$ cat src/rtl/interboard_transmit.sv
// Sending end of the inter-board link: serializes one game message as six
// 6-bit fields over a Request/Ack handshake, or drives the all-ones
// remote-reset pattern on request.
module interboard_transmit #(
  parameter int unsigned GAP_CYCLES = 2,
  parameter int unsigned RST_HOLD   = 16
) (
  input  logic       clk,
  input  logic       rst,
  input  logic       send_en,
  input  logic [3:0] msg_type,
  input  logic [4:0] block_x,
  input  logic [2:0] block_y,
  input  logic [5:0] card,
  input  logic [2:0] sel_len,
  input  logic       move_dir,
  input  logic       rst_req,
  input  logic       Ack,
  output logic       Request,
  output logic [5:0] interboard_data,
  output logic       busy,
  output logic       send_done
);

  localparam int unsigned FIELD_W    = 6;
  localparam int unsigned NUM_FIELDS = 6;
  localparam int unsigned IDX_W      = 3;
  localparam int unsigned CNT_MAX    = (RST_HOLD > GAP_CYCLES) ? RST_HOLD : GAP_CYCLES;
  localparam int unsigned CNT_W      = $clog2(CNT_MAX + 1);
  localparam logic [FIELD_W-1:0] RST_PATTERN = '1;

  typedef enum logic [2:0] {
    S_IDLE,
    S_SETUP,
    S_REQ,
    S_WAIT_LOW,
    S_GAP,
    S_DONE,
    S_RST_OUT
  } state_t;

  state_t             state_q, state_d;
  logic [IDX_W-1:0]   idx_q, idx_d;
  logic [CNT_W-1:0]   cnt_q, cnt_d;
  logic [FIELD_W-1:0] fields_q [NUM_FIELDS];
  logic [FIELD_W-1:0] fields_d [NUM_FIELDS];
  logic               ack_meta, ack_s;
  logic               request_d, busy_d, send_done_d;
  logic [FIELD_W-1:0] data_d;

  // Two-flop synchronizer for the asynchronous Ack from the other board
  always_ff @(posedge clk) begin
    if (rst) begin
      ack_meta <= 1'b0;
      ack_s    <= 1'b0;
    end else begin
      ack_meta <= Ack;
      ack_s    <= ack_meta;
    end
  end

  // Next state, field capture, counters and the next value of every output
  always_comb begin
    state_d  = state_q;
    idx_d    = idx_q;
    cnt_d    = cnt_q;
    fields_d = fields_q;

    case (state_q)
      S_IDLE: begin
        if (send_en) begin
          fields_d[0] = FIELD_W'(msg_type);
          fields_d[1] = FIELD_W'(block_x);
          fields_d[2] = FIELD_W'(block_y);
          fields_d[3] = card;
          fields_d[4] = FIELD_W'(sel_len);
          fields_d[5] = FIELD_W'(move_dir);
          idx_d       = '0;
          state_d     = S_SETUP;
        end
      end
      S_SETUP: state_d = S_REQ;
      S_REQ: begin
        if (ack_s) state_d = S_WAIT_LOW;
      end
      S_WAIT_LOW: begin
        if (!ack_s) begin
          cnt_d   = '0;
          state_d = S_GAP;
        end
      end
      S_GAP: begin
        if (cnt_q == CNT_W'(GAP_CYCLES - 1)) begin
          if (idx_q == IDX_W'(NUM_FIELDS - 1)) begin
            state_d = S_DONE;
          end else begin
            idx_d   = idx_q + IDX_W'(1);
            state_d = S_SETUP;
          end
        end else begin
          cnt_d = cnt_q + CNT_W'(1);
        end
      end
      S_DONE: state_d = S_IDLE;
      S_RST_OUT: begin
        // Leave only once the request is gone and the minimum hold has elapsed
        if (!rst_req && (cnt_q >= CNT_W'(RST_HOLD - 1))) begin
          state_d = S_IDLE;
        end else if (cnt_q < CNT_W'(RST_HOLD - 1)) begin
          cnt_d = cnt_q + CNT_W'(1);
        end
      end
      default: state_d = S_IDLE;
    endcase

    // Remote reset wins over everything, including a same-cycle send_en
    if (rst_req && (state_q != S_RST_OUT)) begin
      state_d  = S_RST_OUT;
      cnt_d    = '0;
      idx_d    = idx_q;
      fields_d = fields_q;
    end

    request_d   = (state_d == S_REQ) || (state_d == S_RST_OUT);
    busy_d      = (state_d != S_IDLE);
    send_done_d = (state_d == S_DONE);
    case (state_d)
      S_SETUP:                   data_d = fields_d[idx_d];
      S_REQ, S_WAIT_LOW, S_GAP:  data_d = interboard_data;
      S_RST_OUT:                 data_d = RST_PATTERN;
      default:                   data_d = '0;
    endcase
  end

  // State, field storage and registered outputs
  always_ff @(posedge clk) begin
    if (rst) begin
      state_q         <= S_IDLE;
      idx_q           <= '0;
      cnt_q           <= '0;
      for (int i = 0; i < NUM_FIELDS; i++) fields_q[i] <= '0;
      Request         <= 1'b0;
      interboard_data <= '0;
      busy            <= 1'b0;
      send_done       <= 1'b0;
    end else begin
      state_q         <= state_d;
      idx_q           <= idx_d;
      cnt_q           <= cnt_d;
      fields_q        <= fields_d;
      Request         <= request_d;
      interboard_data <= data_d;
      busy            <= busy_d;
      send_done       <= send_done_d;
    end
  end

endmodule
$ cat config.mk
export PLATFORM = asap7
export DESIGN_NAME = interboard_transmit
export DESIGN_NICKNAME = d
export VERILOG_FILES = /design/src/rtl/interboard_transmit.sv
export SDC_FILE = /design/constraint.sdc
export NUM_CORES = 1
export LEC_CHECK = 0
export ABC_AREA = 1
export BUFFER_PORTS_ARGS = -buffer_cell BUFx4_ASAP7_75t_R
export CAP_MARGIN = 10
export CORE_MARGIN = 1.5
export CORE_UTILIZATION = 60
export CORNER = BC
export DETAILED_ROUTE_END_ITERATION = 8
export PLACE_DENSITY = 0.92
export SLEW_MARGIN = 15
export SYNTH_ARGS = -nofsm -noshare
export SYNTH_HDL_FRONTEND = slang
export SYNTH_SLANG_ARGS = --single-unit
$ cat constraint.sdc
# times in ps, capacitances in fF
create_clock -name clk -period 340 [get_ports clk]
set_clock_uncertainty 15 [all_clocks]
set_input_delay 51 -clock clk [delete_from_list [all_inputs] [get_ports clk]]
set_output_delay 51 -clock clk [all_outputs]
set_load 5 [all_outputs]
==> qor.csv <==
metric,value,unit
Final Hold Fails,0,
unique cell type count in the Yosys netlist,26,
crit path DAT,302,ps
fin area,55.1,um2
num rows,33,
DR vias,3305,
Final min period,285,ps
Setup CP Type,flip-flop to flip-flop,
Synth Area per Inst,0.118,um2
DR WL M3,435,um
Max Cap Violations,0,
Routed M2 length,288,um
FF-to-FF setup slack,55,ps
Worst setup EP type,flip-flop,
First-pass DRT Iterations,4,
RSZ-0062 raised after global routing,no,
Cells after Synth,418,
Post-Place Setup Slack,65.9,ps
crit-path max FO,24,
M4 WL,62,um
Die H,12.1,um
Routed WL,819,um
most common cell type on the critical path,AOI21x1,
residual DRC count,0,
most frequent cells in the layout,"82 x NOR2x1, 64 x NAND2x1, 58 x DFFHQNx1",
Critical Path Max Stage Delay,64,ps
die width,12.1,um
CP cell instances,NOR2x1 > AOI21x1 > NOR2x2 > NAND2x1 > NAND2x1 > NOR2x1 > OAI21x1 > AOI21x1 > OAI21x1 > AOI21x1,
Leak,0.0334,uW
"Core Util, Final",0.685,
Post-DP HPWL,633,um
Critical Path RT,357,ps
CTS tree,built,
Post-Syn Area,49.4,um2
Cell Pwr Density,10900,nW/um2
status,"complete, no violations",
complex-gate fraction of the synthesized area,0.200,
global-route wire length before repair,1390,um
I/O pins,36,
fmax,3.51,GHz
Rel. slew slack,0.663,
"commonest non-fill, non-tap cell in the layout",NOR2x1,
multi-input logic area,27.9,um2
Area after DPL,53.6,um2
actual slew at the worst max-slew pin,108,ps
port bufs,35,
NumNets Final,479,
largest family of logic cells by synthesized area,simple AND/OR/NAND/NOR gates,
largest net degree at the start of global routing,41,
adder-cell share of the synthesized area,0,
post-synthesis xor/xnor area fraction,0.00325,
Routed WL per cell,1.57,um
Core ar.,80.4,um2
total global-route track usage,0.0714,
setup TNS,0,ps
fin worst setup slack,55.4,ps
simple-gate portion of the synthesized area,0.361,
P&R area growth vs syn,11.6,%
Reg area,16.9,um2
Num CTS Buffers,9,
period utilization,0.837,
hold_buf cts,0,
total grt overflow,0,
Worst Hold Class,input port to flip-flop,
yosys warns,1,
Avg Vias per Cell,6.33,
synthesis-stage register bit count,58,
Worst-Skew Late Latency,46,ps
share of layout cells above drive strength 1,0.191,
Post-CTS Resized,0,
Die ar.,146,um2
Starting Density,0.614,
final max-slew violation count,0,
Worst IR Drop VDD,3.16,mV
slowest CP cell,DFFHQNx1,
fillers,419,
clk buf depth,2,
diodes inserted,0,
CTS Sinks,58,
CTS H-tree depth,3,
Root Buffer,BUFx2,
drt initial violations,63,
syn_nets,445,
Clock transition at path regs,24,ps
CP startpoint kind,flip-flop,
"Seq/Total Area, Yosys",0.343,
vias in the first global route,3388,
# Post-CTS Setup Buffers,0,
DRT antenna net count,0,
RD Place Congestion,0.564,
final setup fails,0,
critical path: cells and delay by family (launching register included):
family | cells | cell delay (ps)
AO/OA/AOI/OAI | 5 | 64
flip-flops | 1 | 64
AND/OR/NAND/NOR | 5 | 121
final cells by class:
class | instances | area share
clock buffers | 12 | 0.0225
multi-input cells | 282 | 0.506
well taps | 66 | 0.0350
clock inverters | 3 | 0.00450
repair buffers | 41 | 0.0755
inverters | 60 | 0.0493
flip-flops and latches | 58 | 0.307
state kept, by name, summed over array words and instances, names as in the netlist:
signal           cells
state_q              3
fields_q            36
ack_meta             1
busy                 1
Request              1
idx_q                3
send_done            1
interboard_data      6
ack_s                1
cnt_q                5
cells in the mapped netlist (all sizes together):
master | number | area share
NOR2 | 84 | 0.15
NAND2 | 71 | 0.13
INV | 60 | 0.055
DFFHQN | 58 | 0.34
OAI21 | 46 | 0.11
AOI21 | 22 | 0.052
BUF | 18 | 0.038
AO21 | 17 | 0.030
AND2 | 14 | 0.025
AND3 | 13 | 0.023
NAND3 | 5 | 0.016
AO32 | 2 | 0.0047
NOR3 | 2 | 0.0065
OR3 | 2 | 0.0035
OA211 | 1 | 0.0024
OA21 | 1 | 0.0021
OR2 | 1 | 0.0018
XOR2 | 1 | 0.0032
report_power, final:
group / leakage (uW) / switching [uW] / total (uW) / internal (uW)
clock network: 0.00111 / 99.3 / 186 / 87.0
registers: 0.00946 / 7.52 / 280 / 273
logic: 0.0228 / 82.3 / 133 / 50.4
logic make-up (layout without fill, tap and decap cells):
group / Yosys count / after routing
AO/OA/AOI/OAI: 89 / 89
XOR/XNOR: 1 / 1
buffers and inverters: 78 / 116
flip-flops: 58 / 58
AND/OR/NAND/NOR: 192 / 192
through the flow:
step / total power (uW) / hold slack (ps) / cells
after floorplan: 398 / 17.8 / 418
after CTS: 600 / 5.40 / 522
after detailed placement: 423 / 19.6 / 507
after global routing: 614 / 3.03 / 522
after global placement: 421 / 18.2 / 507
final: 599 / 6.04 / 522
final timing paths:
kind               from                  to  cells past startpoint
max          state_q[2]  interboard_data[2]                     10
max reg2reg  state_q[2]  interboard_data[2]                     10
min                 Ack            ack_meta                      2
min reg2reg    ack_meta               ack_s                      1
routing by layer:
layer  up-vias  GRT usage  part of all wire
M7           -          0                 0
M5           0     0.0228             0.040
M3         153      0.157              0.53
M2        1750      0.140              0.35
M6           0          0                 0
M1        1362          -                 -
M4          40     0.0257             0.076
Note: power is estimated with default switching activity, not from simulation.
